--- src/rtl/multicast_bus_buffered.sv ---
// Purpose : buffered multicast from one slave port to MASTER_NUMS PE masters; each entry goes to every master whose scanned ID equals its tag, or to all masters in broadcast mode.
// Latency : 2 cycles from push accept to master enable; one entry per cycle when every matched master is ready.
// Backpress: in_ready low only while the FIFO is full; each master handshakes on its own, so a stalled master holds only the head entry.
// Ports   : clk/rst (async active-high); in_ready, in_enable_tag_value {en,tag,value}, in_bcast (slave side);
//           master_ready, master_enable_data {en,value} (per master); set_id, id_scan_in, id_scan_out (ID scan chain);
//           busy (FIFO or head occupied); drop_count (saturating count of entries matching no master).
module multicast_bus_buffered #(
    parameter int MASTER_NUMS = 14,
    parameter int ID_LEN      = 5,
    parameter int VALUE_LEN   = 32,
    parameter int FIFO_DEPTH  = 4
) (
    input  logic                                  clk,
    input  logic                                  rst,
    output logic                                  in_ready,
    input  logic [VALUE_LEN+ID_LEN:0]             in_enable_tag_value,
    input  logic                                  in_bcast,
    input  logic [MASTER_NUMS-1:0]                master_ready,
    output logic [MASTER_NUMS-1:0][VALUE_LEN:0]   master_enable_data,
    input  logic                                  set_id,
    input  logic [ID_LEN-1:0]                     id_scan_in,
    output logic [ID_LEN-1:0]                     id_scan_out,
    output logic                                  busy,
    output logic [15:0]                           drop_count
);

    localparam int PTR_W   = $clog2(FIFO_DEPTH);
    localparam int ENTRY_W = 1 + ID_LEN + VALUE_LEN;

    typedef enum logic {S_EMPTY, S_DELIVER} state_t;

    state_t                 state;
    logic [ENTRY_W-1:0]     fifo_mem [FIFO_DEPTH];
    logic [PTR_W-1:0]       wr_ptr;
    logic [PTR_W-1:0]       rd_ptr;
    logic [PTR_W:0]         count;
    logic [ID_LEN-1:0]      id [MASTER_NUMS];
    logic [VALUE_LEN-1:0]   head_value;
    logic [MASTER_NUMS-1:0] pending;
    logic [MASTER_NUMS-1:0] match;

    logic                   push;
    logic                   pop;
    logic                   fifo_empty;
    logic                   done;
    logic                   fifo_bcast;
    logic [ID_LEN-1:0]      fifo_tag;
    logic [VALUE_LEN-1:0]   fifo_value;

    assign fifo_empty = (count == '0);
    assign in_ready   = (count < (PTR_W+1)'(FIFO_DEPTH));
    assign push       = in_enable_tag_value[ENTRY_W-1] && in_ready;

    // Every still-pending master transfers this cycle; pending is always
    // zero in S_EMPTY so done is trivially true there.
    assign done = ((pending & ~master_ready) == '0);
    assign pop  = !fifo_empty && ((state == S_EMPTY) || done);

    assign {fifo_bcast, fifo_tag, fifo_value} = fifo_mem[rd_ptr];

    // Match uses the IDs present in the load cycle; later scans never
    // touch an already-loaded head.
    always_comb begin
        match = '0;
        for (int i = 0; i < MASTER_NUMS; i++) begin
            match[i] = fifo_bcast || (id[i] == fifo_tag);
        end
    end

    // FIFO storage: stored entry is {bcast, tag, value}
    always_ff @(posedge clk) begin
        if (push) begin
            fifo_mem[wr_ptr] <= {in_bcast, in_enable_tag_value[ENTRY_W-2:0]};
        end
    end

    always_ff @(posedge clk or posedge rst) begin
        if (rst) begin
            wr_ptr <= '0;
            rd_ptr <= '0;
            count  <= '0;
        end else begin
            if (push) wr_ptr <= wr_ptr + PTR_W'(1);
            if (pop)  rd_ptr <= rd_ptr + PTR_W'(1);
            count <= count + {{PTR_W{1'b0}}, push} - {{PTR_W{1'b0}}, pop};
        end
    end

    // ID scan chain: shifts toward id[MASTER_NUMS-1] on each set_id
    always_ff @(posedge clk or posedge rst) begin
        if (rst) begin
            for (int i = 0; i < MASTER_NUMS; i++) id[i] <= '0;
        end else if (set_id) begin
            id[0] <= id_scan_in;
            for (int i = 1; i < MASTER_NUMS; i++) id[i] <= id[i-1];
        end
    end

    // Head stage. pending is cleared per master as it transfers, so it is
    // all-zero in S_EMPTY and can drive the enables directly. An all-zero
    // pending while in S_DELIVER can only come from a zero-match load.
    always_ff @(posedge clk or posedge rst) begin
        if (rst) begin
            state      <= S_EMPTY;
            pending    <= '0;
            head_value <= '0;
            drop_count <= '0;
        end else begin
            if (state == S_DELIVER && pending == '0 && drop_count != 16'hFFFF) begin
                drop_count <= drop_count + 16'd1;
            end
            if (pop) begin
                state      <= S_DELIVER;
                pending    <= match;
                head_value <= fifo_value;
            end else if (state == S_DELIVER) begin
                pending <= pending & ~master_ready;
                if (done) state <= S_EMPTY;
            end
        end
    end

    always_comb begin
        for (int i = 0; i < MASTER_NUMS; i++) begin
            master_enable_data[i] = {pending[i], head_value};
        end
    end

    assign busy        = !fifo_empty || (state == S_DELIVER);
    assign id_scan_out = id[MASTER_NUMS-1];

endmodule

--- config.mk ---
export PLATFORM = asap7
export DESIGN_NAME = multicast_bus_buffered
export DESIGN_NICKNAME = d
export VERILOG_FILES = /design/src/rtl/multicast_bus_buffered.sv
export SDC_FILE = /design/constraint.sdc
export NUM_CORES = 1
export LEC_CHECK = 0
export BUFFER_PORTS_ARGS = -buffer_cell BUFx2_ASAP7_75t_R
export CAP_MARGIN = 20
export CORE_ASPECT_RATIO = 0.5
export CORE_UTILIZATION = 45
export CORNER = BC
export CTS_CLUSTER_SIZE = 20
export DETAILED_ROUTE_END_ITERATION = 10
export GPL_TIMING_DRIVEN = 0
export MAX_ROUTING_LAYER = M5
export PLACE_DENSITY = 0.72
export SYNTH_ARGS = -nofsm -noshare
export SYNTH_HDL_FRONTEND = slang
export SYNTH_SLANG_ARGS = --single-unit
--- constraint.sdc ---
# times in ps, capacitances in fF
create_clock -name clk -period 750 [get_ports clk]
set_input_delay 37.5 -clock clk [delete_from_list [all_inputs] [get_ports clk]]
set_output_delay 37.5 -clock clk [all_outputs]
set_load 2 [all_outputs]
--- asap7_excerpts/config.mk ---
# Excerpt of asap7/config.mk
# The design's config.mk overrides what is set with ?=.
export DONT_USE_CELLS          = *x1p*_ASAP7* *xp*_ASAP7*
export DONT_USE_CELLS          += SDF* ICG*
export IO_PLACER_H             ?= M4
export IO_PLACER_V             ?= M5
export MIN_ROUTING_LAYER       ?= M2
export MIN_CLK_ROUTING_LAYER   ?= M4
export MAX_ROUTING_LAYER       ?= M7
--- asap7_excerpts/tech.lef ---
# Excerpt of asap7/lef/asap7_tech_1x_201209.lef
LAYER M2
  TYPE ROUTING ;
  DIRECTION HORIZONTAL ;
  WIDTH 0.018 ;
  PITCH 0.045 0.036 ;
END M2
LAYER M3
  TYPE ROUTING ;
  DIRECTION VERTICAL ;
  PITCH 0.036 ;
  WIDTH 0.018 ;
END M3
LAYER M4
  TYPE ROUTING ;
  DIRECTION HORIZONTAL ;
  PITCH 0.048 ;
  WIDTH 0.024 ;
END M4
LAYER M5
  TYPE ROUTING ;
  DIRECTION VERTICAL ;
  PITCH 0.048 ;
  WIDTH 0.024 ;
END M5
LAYER M6
  TYPE ROUTING ;
  DIRECTION HORIZONTAL ;
  PITCH 0.064 ;
  WIDTH 0.032 ;
END M6
LAYER M7
  TYPE ROUTING ;
  DIRECTION VERTICAL ;
  PITCH 0.064 ;
  WIDTH 0.032 ;
  TYPE ROUTING ;
  DIRECTION VERTICAL ;
END M7
# Excerpt of asap7/lef/asap7sc7p5t_28_R_1x_220121a.lef
SITE asap7sc7p5t
  CLASS CORE ;
  SIZE 0.054 BY 0.270 ;
END asap7sc7p5t
--- asap7_excerpts/setRC.tcl ---
# Excerpt of asap7/setRC.tcl
# Resistance in kohm and capacitance in fF, per um of wire. Final timing uses extracted values instead.
set_layer_rc -layer M2 -resistance 4.62311E-02 -capacitance 1.84542E-01
set_layer_rc -layer M3 -resistance 3.63251E-02 -capacitance 1.53955E-01
set_layer_rc -layer M4 -resistance 2.03083E-02 -capacitance 1.89434E-01
set_layer_rc -layer M5 -resistance 1.93005E-02 -capacitance 1.71593E-01
set_layer_rc -layer M6 -resistance 1.18619E-02 -capacitance 1.76146E-01
set_layer_rc -layer M7 -resistance 1.25311E-02 -capacitance 1.47030E-01
set_wire_rc -signal -resistance 3.23151E-02 -capacitance 1.73323E-01
set_wire_rc -clock -resistance 5.13971E-02 -capacitance 1.44549E-01
--- asap7_excerpts/cells.lib ---
/* Excerpt of the cell library that the flow read, with its values unchanged. It holds, for a
   selection of cell families, the type with the most instances after synthesis of run 1. It also
   covers part of the worst setup path after layout of run 1. Some of that path's arcs have their
   delay table, with only the index points near the path's slews and loads. All files have the units
   and conditions of the first. Other cells, attributes and tables are omitted. */
/* asap7/lib/NLDM/asap7sc7p5t_AO_RVT_FF_nldm_211120.lib.gz */
library (asap7sc7p5t_AO_RVT_FF_nldm_211120) {
  delay_model : table_lookup;
  capacitive_load_unit (1,ff);
  leakage_power_unit : "1pW";
  time_unit : "1ps";
  voltage_unit : "1V";
  nom_temperature : 0;
  nom_voltage : 0.77;
  operating_conditions (PVT_0P77V_0C) {
    process : 1;
    temperature : 0;
    voltage : 0.77;
  }
  cell (AO21x1_ASAP7_75t_R) {
    area : 0.08748;
    leakage_power () {
      value : 82.0151;
    }
    pin (Y) {
      direction : output;
      function : "(A1 * A2) + (B)";
    }
    pin (A1) {
      direction : input;
      capacitance : 0.620008;
    }
    pin (A2) {
      direction : input;
      capacitance : 0.634173;
    }
    pin (B) {
      direction : input;
      capacitance : 0.634463;
    }
  }
}
/* asap7/lib/NLDM/asap7sc7p5t_INVBUF_RVT_FF_nldm_220122.lib.gz */
library (asap7sc7p5t_INVBUF_RVT_FF_nldm_211120) {
  lu_table_template (delay_template_7x7_x1) {
    variable_1 : input_net_transition;
    variable_2 : total_output_net_capacitance;
  }
  cell (BUFx2_ASAP7_75t_R) {
    area : 0.0729;
    leakage_power () {
      value : 86.9786;
    }
    pin (Y) {
      direction : output;
      function : "A";
      timing () {
        related_pin : "A";
        timing_sense : positive_unate;
        timing_type : combinational;
        cell_fall (delay_template_7x7_x1) {
          index_1 ("10, 20, 40, 80");
          index_2 ("1.44, 2.88, 5.76, 11.52, 23.04");
          values ( \
            "15.033, 17.2451, 21.0313, 27.9712, 41.4448", \
            "18.1586, 20.3794, 24.1683, 31.066, 44.5322", \
            "22.9131, 25.2633, 29.1814, 36.1697, 49.6531", \
            "29.5341, 32.0679, 36.0939, 43.2757, 56.7233" \
          );
        }
      }
    }
    pin (A) {
      direction : input;
      capacitance : 0.577042;
    }
  }
  cell (INVx1_ASAP7_75t_R) {
    area : 0.04374;
    leakage_power () {
      value : 32.6162;
    }
    pin (Y) {
      direction : output;
      function : "!A";
    }
    pin (A) {
      direction : input;
      capacitance : 0.683716;
    }
  }
}
/* asap7/lib/NLDM/asap7sc7p5t_SIMPLE_RVT_FF_nldm_211120.lib.gz */
library (asap7sc7p5t_SIMPLE_RVT_FF_nldm_250407) {
  lu_table_template (delay_template_7x7) {
    variable_1 : input_net_transition;
    variable_2 : total_output_net_capacitance;
  }
  cell (AND3x1_ASAP7_75t_R) {
    area : 0.08748;
    pin (Y) {
      direction : output;
      function : "(A * B * C)";
      timing () {
        related_pin : "A";
        timing_sense : positive_unate;
        timing_type : combinational;
        cell_rise (delay_template_7x7) {
          index_1 ("40, 80");
          index_2 ("2.88, 5.76, 11.52");
          values ( \
            "30.4629, 38.6268, 53.9673", \
            "35.2763, 43.4149, 58.9087" \
          );
        }
      }
    }
    pin (A) {
      direction : input;
      capacitance : 0.653322;
    }
    pin (B) {
      direction : input;
      capacitance : 0.612447;
    }
    pin (C) {
      direction : input;
      capacitance : 0.645417;
    }
  }
  cell (NAND2x1_ASAP7_75t_R) {
    area : 0.08748;
    pin (Y) {
      direction : output;
      function : "(!A) + (!B)";
      timing () {
        related_pin : "B";
        timing_sense : negative_unate;
        timing_type : combinational;
        cell_fall (delay_template_7x7) {
          index_1 ("20, 40");
          index_2 ("2.88, 5.76");
          values ( \
            "13.8238, 19.9753", \
            "17.3905, 25.3686" \
          );
        }
      }
    }
    pin (A) {
      direction : input;
      capacitance : 1.07898;
    }
    pin (B) {
      direction : input;
      capacitance : 1.08055;
    }
  }
  cell (NOR2x1_ASAP7_75t_R) {
    area : 0.08748;
    cell_leakage_power : 45.8729;
    leakage_power () {
      value : 45.8729;
    }
    pin (Y) {
      direction : output;
      function : "(!A * !B)";
    }
    pin (A) {
      direction : input;
      capacitance : 1.08944;
    }
    pin (B) {
      direction : input;
      capacitance : 1.10419;
    }
  }
}
/* asap7/lib/NLDM/asap7sc7p5t_SEQ_RVT_FF_nldm_220123.lib */
library (asap7sc7p5t_SEQ_RVT_FF_nldm_220123) {
  lu_table_template (delay_template_7x7) {
    variable_1 : input_net_transition;
    variable_2 : total_output_net_capacitance;
  }
  cell (DFFASRHQNx1_ASAP7_75t_R) {
    area : 0.37908;
    pin (QN) {
      direction : output;
      function : "IQN";
      timing () {
        related_pin : "CLK";
        timing_sense : non_unate;
        timing_type : rising_edge;
        cell_rise (delay_template_7x7) {
          index_1 ("10, 20, 40");
          index_2 ("5.76, 11.52, 23.04");
          values ( \
            "57.5094, 74.0094, 104.727", \
            "60.2201, 76.7139, 107.432", \
            "64.1477, 80.6348, 111.372" \
          );
        }
      }
    }
    pin (CLK) {
      direction : input;
      capacitance : 0.503152;
    }
    pin (D) {
      direction : input;
      capacitance : 0.623429;
    }
    pin (RESETN) {
      direction : input;
      capacitance : 0.802909;
    }
    pin (SETN) {
      direction : input;
      capacitance : 1.16446;
    }
    ff (IQN,IQNN) {
      clear : "!SETN";
      clocked_on : "CLK";
      next_state : "!D";
      preset : "!RESETN";
    }
  }
  cell (DFFHQNx1_ASAP7_75t_R) {
    area : 0.2916;
    leakage_power () {
      value : 150.698;
    }
    pin (QN) {
      direction : output;
      function : "IQN";
    }
    pin (CLK) {
      direction : input;
      capacitance : 0.52201;
    }
    pin (D) {
      direction : input;
      capacitance : 0.62135;
    }
    ff (IQN,IQNN) {
      clocked_on : "CLK";
      next_state : "!D";
    }
  }
}
# Word level (Yosys, flattened, before mapping)
# Memories as Yosys holds them, arrays and structs flattened.
# Index checks and enable logic that the tools add are counted.
dict set report totals {
  ff_bits 140
  ram_bits 152
  inputBits 61
  output_inout_bits 485
  wordCells 78
  n_memories 1
}
# memory depth word_bits read_ports rd_ports_with_merged_regs wr line_no
set mem_list {}
lappend mem_list {fifo_mem 4 38 1 0 1 33} ;# logic [ENTRY_W-1:0] fifo_mem [FIFO_DEPTH];
dict set report op_classes {
  n_addsub 5
  magnitude_cmp 1
  n_eq_ne 15
  mux 7
  n_bitwise 3
  reduce_logical 25
}
# op count
set op_table {}
lappend op_table {{5-bit == test} 14}
lappend op_table {{14-bit zero test} 2}
lappend op_table {{14-bit two-way mux} 2}
lappend op_table {{16-bit by 1-bit adder with 16-bit output, second input constant} 1}
lappend op_table {{1-bit logical OR} 16}
lappend op_table {{16-bit != test, second input constant} 1}
lappend op_table {{14-bit AND} 1}
lappend op_table {{14-bit inverter} 1}
lappend op_table {{1-bit two-way mux} 5}
lappend op_table {{2-bit by 1-bit adder with 2-bit output, second input constant} 2}
lappend op_table {{1-bit logical AND} 4}
lappend op_table {{3-bit by 1-bit adder with 3-bit output} 1}
lappend op_table {{3-bit zero test} 1}
lappend op_table {{3-bit < comparator, second input constant} 1}
lappend op_table {{3-bit by 1-bit subtractor with 3-bit output} 1}
lappend op_table {{2-bit nonzero test} 1}
lappend op_table {{1-bit zero test} 1}
lappend op_table {{1-bit inverter} 1}

# Longest topological paths before layout
# Gate-level depths: netlist of run 1.
dict set report depth {
  depth_word 6
  ltp_mapped 9
  ltp_nobuf 9
}

# Worst setup path after synthesis of run 1
# OpenSTA, ideal clock, no wires.
dict set report synth_timing {
  kind {flip-flop to flip-flop}
  startpoint {register drop_count[1]}
  endpoint {register drop_count[6]}
  setup_time_ps 14.7
  t_arrival_ps 212.1
  t_required_ps 735.3
  slack_ps 523.2
  stages_incl_launch_ff 8
  path_buffers 1
  synth_period_minus_slack_ps 226.8
  cell_sequence {DFFASRHQNx1 -> OR4x1 -> OR5x2 -> NOR3x1 -> OR2x2 -> BUFx6f -> OR4x1 -> XNOR2x2}
}
dict set report synth_via {
  elab_chain_len 2
  elab_cells_between_ends 3
  cone_classes {add/sub: 1; eq/ne: 1; reduce/logical: 1}
}
# item line_no
set synth_rtl {}
lappend synth_rtl {{from (decl)} 24} ;# output logic [15:0] drop_count
lappend synth_rtl {{from (signal assigned)} 110} ;# drop_count <= drop_count + 16'd1;
lappend synth_rtl {{branches (longest 2 deep; another with 16-bit by 1-bit adder with 16-bit output)} --}
# Parallel ways; which one is timed is not known.
# A chain may end at the register's enable or synchronous reset.

# Final worst setup path of run 1
dict set report layout_timing {
  startpoint {register count[2]}
  endpoint {output busy}
}
dict set report layout_via {
  elab_chain_len 3
}
# item line_no
set layout_rtl {}
lappend layout_rtl {{from (decl)} 36} ;# logic [PTR_W:0] count;
lappend layout_rtl {{from (signal assigned)} 85} ;# count <= count + {{PTR_W{1'b0}}, push} - {{PTR_W{1'b0}}, pop};
lappend layout_rtl {{3-bit zero test} 50} ;# assign fifo_empty = (count == '0);
lappend layout_rtl {{1-bit zero test} 129} ;# assign busy = !fifo_empty || (state == S_DELIVER);
lappend layout_rtl {{1-bit logical OR} 129}
lappend layout_rtl {{to (decl)} 23} ;# output logic busy,
# Every way passes these cells.

# The excerpt's cells in the synthesized netlist of run 1
# cell_type count area_um2
set synth_cells_by_type {}
lappend synth_cells_by_type {BUFx2 500 36.450}
lappend synth_cells_by_type {AO21x1 190 16.621}
lappend synth_cells_by_type {INVx1 177 7.742}
lappend synth_cells_by_type {NOR2x1 157 13.734}
lappend synth_cells_by_type {DFFHQNx1 152 44.323}
lappend synth_cells_by_type {NAND2x1 151 13.209}
lappend synth_cells_by_type {DFFASRHQNx1 140 53.071}
lappend synth_cells_by_type {AND3x1 4 0.350}
lappend synth_cells_by_type {{other types (29)} 358 44.775}
lappend synth_cells_by_type {total 1829 230.277}

# Cell delays on the worst setup path of the routed design of run 1
# With extracted wires. A load is pins plus wire; the timer also models wire resistance, so a delay can differ from the table's value at that load.
dict set report layout_path_start {
  kind {flip-flop to output port}
  launch_clk_at_ps 67.9
}
# cell_type arc edge_in_out wire_delay_in_ps input_transition_ps load_fF arc_delay_ps
set layout_path_arcs {}
lappend layout_path_arcs {DFFASRHQNx1 CLK->QN rise->rise 0.0 13.1 7.50 62.4}
lappend layout_path_arcs {AND3x1 A->Y rise->rise 0.7 56.5 3.59 34.3}
lappend layout_path_arcs {NAND2x1 B->Y rise->fall 0.4 27.0 4.60 18.8}
lappend layout_path_arcs {BUFx2 A->Y fall->fall 0.9 28.3 7.76 28.3}
lappend layout_path_arcs {BUFx2 A->Y fall->fall 0.9 23.9 2.20 20.2}
dict set report layout_capture {
  t_arrival_ps 234.9
  t_required_ps 712.5
  slack_ps 477.6
}

==> results of run 1 <==
[cells in the mapped netlist]
| cell type | instances |
|---|---|
| INVx1 | 177 |
| AO21x1 | 190 |
| BUFx4f | 1 |
| FAx1 | 1 |
| BUFx3 | 5 |
| AO222x2 | 11 |
| AND4x1 | 8 |
| BUFx12f | 1 |
| OA22x2 | 7 |
| OA211x2 | 32 |
| OR2x2 | 15 |
| BUFx2 | 500 |
| OR3x1 | 6 |
| XNOR2x2 | 81 |
| AND5x1 | 1 |
| XOR2x2 | 1 |
| DFFASRHQNx1 | 140 |
| NOR3x1 | 2 |
| BUFx6f | 4 |
| OR3x2 | 1 |
| NOR2x2 | 5 |
| TIEHIx1 | 1 |
| MAJx2 | 1 |
| AOI21x1 | 11 |
| AO32x1 | 21 |
| NOR2x1 | 157 |
| OR4x1 | 7 |
| OR5x2 | 1 |
| XNOR2x1 | 3 |
| OAI21x1 | 13 |
| AND2x2 | 16 |
| OA21x2 | 74 |
| NAND2x1 | 151 |
| DFFHQNx1 | 152 |
| OR5x1 | 14 |
| AND3x1 | 4 |
| AOI22x1 | 14 |
[power by group through the flow]
stage	registers (W)	logic [W]	clock network [W]
floorplan	0.00116	0.00204	0
global route	0.00117	0.00292	0.000456
finish	0.00116	0.00280	0.000438
global placement	0.00118	0.00278	0
detailed placement	0.00117	0.00280	0
CTS	0.00116	0.00282	0.000440
[kinds of logic after synthesis]
family | after synthesis | share of synthesized area
other cells | 1 | 0.000190
buf+inv | 688 | 0.198
compound gates | 373 | 0.166
simple gates | 388 | 0.152
fa+ha+maj | 2 | 0.00146
xor+xnor | 85 | 0.0594
flops | 292 | 0.423
[cells in the final DEF, fill, tap and decap left out, drive strengths merged]
cell       synthesis  routed
XOR2               1       1
INV              177     177
CKINVDC            0       2
NOR2             162     162
AO222             11      11
AND3               4       4
AND5               1       1
DFFHQN           152     152
AO32              21      21
DFFASRHQN        140     140
FA                 1       1
TIEHI              1     140
AOI21             11      11
AOI22             14      14
AO21             190     190
OA211             32      32
AND2              16      16
NOR3               2       2
OA22               7       7
OR3                7       7
NAND2            151     151
OA21              74      74
BUF              511    1198
AND4               8       8
MAJ                1       1
OR2               15      15
OR5               15      15
OAI21             13      13
OR4                7       7
XNOR2             84      84
[worst register-to-register path: cells and delay by family, from the launching register on]
family | cells | stage delay (ps)
AOI/OAI and AO/OA | 2 | 53
buffers and inverters | 2 | 35
DFF | 1 | 52
and+or+nand+nor | 3 | 66
adders and majority gates | 2 | 42
[flip-flops by register name (all words and copies together) (netlist names)]
signal	flops
drop_count	16
state	1
rd_ptr	2
pending	14
wr_ptr	2
head_value	32
count	3
id	65
fifo_mem	152
id_scan_out	5
[final cells by class]
class / instances / area [um^2] / area share
repair buffers: 657 / 48.4 / 0.164
inverters: 177 / 7.77 / 0.0263
clock inverters: 2 / 0.700 / 0.00236
plain buffers: 511 / 37.8 / 0.128
tie cells: 140 / 6.12 / 0.0207
clock buffers: 30 / 6.21 / 0.0210
well taps: 146 / 4.26 / 0.0144
flip-flops and latches: 292 / 97.4 / 0.329
multi-input cells: 848 / 87.2 / 0.295
[worst max path at each step]
stage	start	to	slack, ps	cells after the start
finish	count[2]	busy	478	4
global route	count[2]	busy	467	4
CTS	count[2]	busy	475	4
detailed placement	pending[9]	count[2]	492	9
global placement	rst	pending[2]	351	2
floorplan	rst	count[0]	451	1
[through the flow]
stage	worst slack [ps]	hold WS [ps]
finish	478	1.65
global route	467	0.259
CTS	475	0.0331
detailed placement	492	43.8
global placement	351	43.0
floorplan	451	41.1
[per-layer routing]
metal | share of wire | wire length [um] | vias up
M7 | 0 | 0 | -
M6 | 0 | 0 | 0
M5 | 0.081 | 458 | 0
M4 | 0.077 | 438 | 522
M3 | 0.48 | 2710 | 1210
M2 | 0.37 | 2080 | 9385
M1 | - | - | 6887
[repair_timing]
item	CTS	global route
hold buffers	110	1
setup buffers	0	0
hold endpoints to repair	205	1
==> impl_metrics.json, run 1 <==
{
  "cpMostUsedCell": "BUFx2",
  "switching_share": 0.378,
  "syn_area_um2": 230,
  "cts_buffers": 18,
  "p_int_w": 0.00273,
  "yosys_warnings": 1,
  "grt_max_degree": 57,
  "min_from": "id_scan_in[0]",
  "cp_max_fo": 10,
  "die_area_um2": 612,
  "hold_end": "id[65]",
  "core-area_um2": 500,
  "finalSetupTns_ps": 0,
  "htreeDepth": 1,
  "max_stage_delay_ps": 62,
  "grt_use_m4": 0.0206,
  "cp.arrival_ps": 235,
  "vias": 18000,
  "dpl_cell_area_um2": 281,
  "crit_path_top_delay_cell": "DFFASRHQNx1",
  "wirelength_um": 5690,
  "clk_latency_ps": 69,
  "crit_chain": "AND3x1 > NAND2x1 > BUFx2 > BUFx2",
  "yosys-top-cells-area": "DFFASRHQNx1 23%, DFFHQNx1 19%, BUFx2 16%, AO21x1 7.2%, NOR2x1 6.0%",
  "grt_usage": 0.141,
  "die_w_um": 34.0,
  "rows": 58,
  "hold-path-cell-count": 5,
  "r2r_end": "count[2]",
  "rsz0062_at_grt": "no",
  "max_slew_margin": 0.663,
  "synth_cell_types": 37,
  "tightest_slew_ps": 108,
  "antenna_cells": 0,
  "post-route-util": 0.592,
  "cts-root-buf": "BUFx8",
  "combPwrFrac": 0.637,
  "synth_top_area_cell": "DFFASRHQNx1",
  "netlist_instances": 1829,
  "first_pass_iters": 3,
  "power.share.clock": 0.100,
  "final_max_slew_viol_count": 0,
  "place_hpwl_um": 4250,
  "grt-busiest-layer": "M2",
  "rr_worst_depth": 9,
  "gp_congestion": 0.637,
  "dp.cells": 2660,
  "syn_avg_cell_area_um2": 0.126,
  "vias_per_cell": 6.42,
  "setup_violations": 0,
  "synth-seq-cells": 292,
  "path_clk_slew_ps": 13,
  "gr-usage-m3": 0.217,
  "use_m2": 0.247,
  "drt_iter0_drc": 359,
  "skew_ps": 6.81,
  "period_share": 0.363,
  "cap_viol_max_count": 0,
  "path_delay_family": "flip-flops",
  "grt_pass1_vias": 16300,
  "p_per_area_nw_per_um2": 14900,
  "hold_viol": 0,
  "hp-class": "in2reg",
  "ir_worst_vdd_v": 0.00510,
  "leakage_nw": 165,
  "nFillCells": 2770,
  "wl_per_cell_um": 2.03,
  "path_buf_inv": 2,
  "seq_power_share": 0.263,
  "cts_resized": 0,
  "rrSetupSlack_ps": 486,
  "layout_min_cycle_time_ps": 272,
  "clkSinkCount": 292,
  "status": "finished clean",
  "numPortBuffers": 544,
  "pin_count": 546,
  "clockBufferDepth": 3,
  "r2r_start": "pending[4]",
  "fin_nets": 2707,
  "syn2layout_area_growth_pct": 28.5,
  "yosysTopAreaCellShare": 0.230,
  "cts_tree": "built",
  "grt_pass1_wl_um": 8550,
  "die_h_um": 18.0,
  "crit_type": "reg2out",
  "ys_seq_area_frac": 0.423,
  "switching_power_w": 0.00166,
  "power.total_w": 0.00440,
  "instances_no_fill": 2803,
  "endpoint_kind": "output pin",
  "start_util": 0.461,
  "max_freq_ghz": 3.67,
  "overflow": 0,
  "final_area_um2": 296,
  "final_antenna_net_count": 0,
  "crit_required_ps": 713,
  "cp-start-kind": "register",
  "drc": 0,
  "drive_gt1_frac": 0.544
}
Power figures use the tool's default switching activity.
==> run 2: changes to the inputs <==
--- a/config.mk
+++ b/config.mk
@@ -5,6 +5,7 @@
 export SDC_FILE = /design/constraint.sdc
 export NUM_CORES = 1
 export LEC_CHECK = 0
+export ABC_AREA = 1
 export BUFFER_PORTS_ARGS = -buffer_cell BUFx2_ASAP7_75t_R
 export CAP_MARGIN = 20
 export CORE_ASPECT_RATIO = 0.5
@@ -14,7 +15,7 @@
 export DETAILED_ROUTE_END_ITERATION = 10
 export GPL_TIMING_DRIVEN = 0
 export MAX_ROUTING_LAYER = M5
-export PLACE_DENSITY = 0.72
+export PLACE_DENSITY = 0.71
 export SYNTH_ARGS = -nofsm -noshare
 export SYNTH_HDL_FRONTEND = slang
 export SYNTH_SLANG_ARGS = --single-unit
==> constraint.sdc (replaced) <==
# times in ps, capacitances in fF
create_clock -name clk -period 270 [get_ports clk]
set_input_delay 13.5 -clock clk [delete_from_list [all_inputs] [get_ports clk]]
set_output_delay 13.5 -clock clk [all_outputs]
set_load 2 [all_outputs]
==> run 2 against run 1 <==
Register-to-register slack got worse by 460 ps. Clock power increased to 2.8 times the previous value. Combinational power increased to 2.7 times the previous value. Non-clock buffer count increased by 153. Largest power group unchanged. Die area increased by 5.7%. Wire length increased by 4.5%. Synthesized area increased by 6.3%.
==> impl_metrics.json, run 2 <==
{
  "ff_latch_area_um2": 97.4,
  "pin_count": 546,
  "async_flop_share": 0.479,
  "rsz0062_at_grt": "no",
  "fin_nets": 3096,
  "die_w_um": 35.0,
  "skew_ps": 8.17,
  "finalSetupTns_ps": 0,
  "grt_max_degree": 49,
  "yosysTopAreaCellShare": 0.217,
  "syn2layout_area_growth_pct": 31.4,
  "clk_latency_ps": 70,
  "grt_usage": 0.140,
  "first_pass_iters": 4,
  "cts_buffers": 18,
  "synth_top_area_cell": "DFFASRHQNx1",
  "synth_cell_types": 31,
  "ys_seq_area_frac": 0.398,
  "drt_iter0_drc": 399,
  "die_area_um2": 647,
  "top_register": "fifo_mem",
  "post-route-util": 0.603,
  "gr-usage-m3": 0.218,
  "use_m2": 0.241,
  "endpoint_kind": "output pin",
  "wirelength_um": 5940,
  "numPortBuffers": 544,
  "period_share": 0.952,
  "drc": 0,
  "clockBufferDepth": 3,
  "htreeDepth": 1,
  "hp-class": "in2reg",
  "status": "finished clean",
  "grt_use_m4": 0.0264,
  "max_freq_ghz": 3.89,
  "reg.largest.list": "fifo_mem: 152 flops, id: 65 flops, head_value: 32 flops",
  "max_slew_margin": 0.700,
  "drive_gt1_frac": 0.496,
  "netlist_instances": 2065,
  "final_antenna_net_count": 0,
  "syn_area_um2": 245,
  "synth_commonest_cells": "491 x BUFx2, 358 x NOR2x1, 348 x AO21x1, 227 x INVx1, 152 x DFFHQNx1",
  "vias_per_cell": 6.08,
  "cap_viol_max_count": 0,
  "place_hpwl_um": 4460,
  "largest_reg_flops": 152,
  "nFillCells": 3085,
  "core-area_um2": 534,
  "tightest_slew_ps": 96.1,
  "final_area_um2": 322,
  "ir_worst_vdd_v": 0.0105,
  "mostFrequentLayoutCell": "BUFx2",
  "path_clk_slew_ps": 16,
  "setup_violations": 0,
  "die_h_um": 18.5,
  "syn_avg_cell_area_um2": 0.118,
  "synth-seq-cells": 292,
  "yosys-top-cells-area": "DFFASRHQNx1 22%, DFFHQNx1 18%, BUFx2 15%, NOR2x1 13%, AO21x1 12%",
  "wl_per_cell_um": 1.86,
  "synthMostInstantiatedCell": "BUFx2",
  "overflow": 0,
  "antenna_cells": 0,
  "crit_required_ps": 257,
  "dpl_cell_area_um2": 296,
  "final_cell_mix": "1311 x BUFx2, 358 x NOR2x1, 348 x AO21x1, 225 x INVx1, 152 x DFFHQNx1",
  "ys.flop_type": "DFFHQNx1",
  "rrSetupSlack_ps": 31,
  "cp-start-kind": "register",
  "cp.arrival_ps": 244,
  "start_util": 0.459,
  "cts_setup_buffers": 0,
  "hold_ws_ps": 2.58,
  "p_per_area_nw_per_um2": 36600,
  "leakage_nw": 175,
  "final_max_slew_viol_count": 0,
  "crit_type": "reg2out",
  "grt_pass1_vias": 18300,
  "rows": 60,
  "layout_min_cycle_time_ps": 257,
  "cts-root-buf": "BUFx8",
  "cts_tree": "built",
  "grt-busiest-layer": "M2",
  "multiInputGateArea_um2": 98.7,
  "clkSinkCount": 292,
  "cp_max_fo": 15,
  "grt_pass1_wl_um": 9130,
  "yosys_warnings": 1,
  "hold_viol": 0,
  "vias": 19400,
  "gp_congestion": 0.599
}
## run 2: changes by cell type in the layout (fill, tap and decap cells not counted), sizes merged, moves of 76 or more
cell | before | now
AO21 | 190 | 348
BUF | 1198 | 1350
NAND2 | 151 | 73
NOR2 | 162 | 361
XNOR2 | 84 | 0
XOR2 | 1 | 77
## run 2: power breakdown
part	internal (W)	leakage (nW)	switching [W]	total (W)
combinational	0.00404	130	0.00352	0.00755
sequential	0.00256	39.0	0.000448	0.00301
clock	0.000621	6.12	0.000595	0.00122
total	0.00722	175	0.00456	0.0118
## run 2: final timing paths
kind / start / end / cells after the start
max in group asynchronous: rst / head_value[23] / 8
worst min register to register: drop_count[15] / drop_count[15] / 1
worst min-delay path: master_ready[1] / pending[1] / 7
min in group asynchronous: rst / pending[5] / 6
worst max-delay path: count[1] / busy / 4
worst max register to register: pending[7] / rd_ptr[1] / 8
## run 2: layer usage
| metal | routed length (um) | vias up | part of all wire |
|---|---|---|---|
| M1 | - | 7704 | - |
| M2 | 2260 | 10100 | 0.38 |
| M3 | 2820 | 1070 | 0.47 |
| M4 | 430 | 506 | 0.072 |
| M5 | 435 | 0 | 0.073 |
| M6 | 0 | 0 | 0 |
| M7 | 0 | - | 0 |
## run 2: layout make-up
type                            count  share of cell area
Clock inverter                      2             0.00218
Tie cell                          140              0.0190
Sequential cell                   292               0.303
Clock buffer                       29              0.0191
Tap cell                          151              0.0137
Inverter                          241              0.0335
Timing Repair Buffer              811               0.185
Multi-Input combinational cell   1020               0.307
Buffer                            510               0.117
## run 2: logic make-up after synthesis
group / share of synthesized area
simple gates: 0.189
flops: 0.398
compound gates: 0.162
fa+ha+maj: 0.00137
xor+xnor: 0.0511
buf+inv: 0.198
other cells: 0.000179
## run 2: per-stage QoR
step	std cells	power (W)	setup slack (ps)
finish	3196	0.0118	12.9
global route	3196	0.0122	2.02
CTS	3195	0.0118	4.34
detailed placement	2901	0.0104	36.9
global placement	2899	0.0103	38.0
floorplan	2204	0.00859	57.5
## run 2: critical path, stage by stage, from the launching register on
cell and delay [ps]:
DFFASRHQNx1 51, AND3x1 30, AND2x2 26, INVx2 34, BUFx2 29
## run 2: what timing repair did
item | 4_1_cts | 5_1_grt
endpoints found under the setup margin | 1 | 1
gates resized for setup | 1 | 0
hold buffers | 263 | 2
hold endpoints to repair | 238 | 3
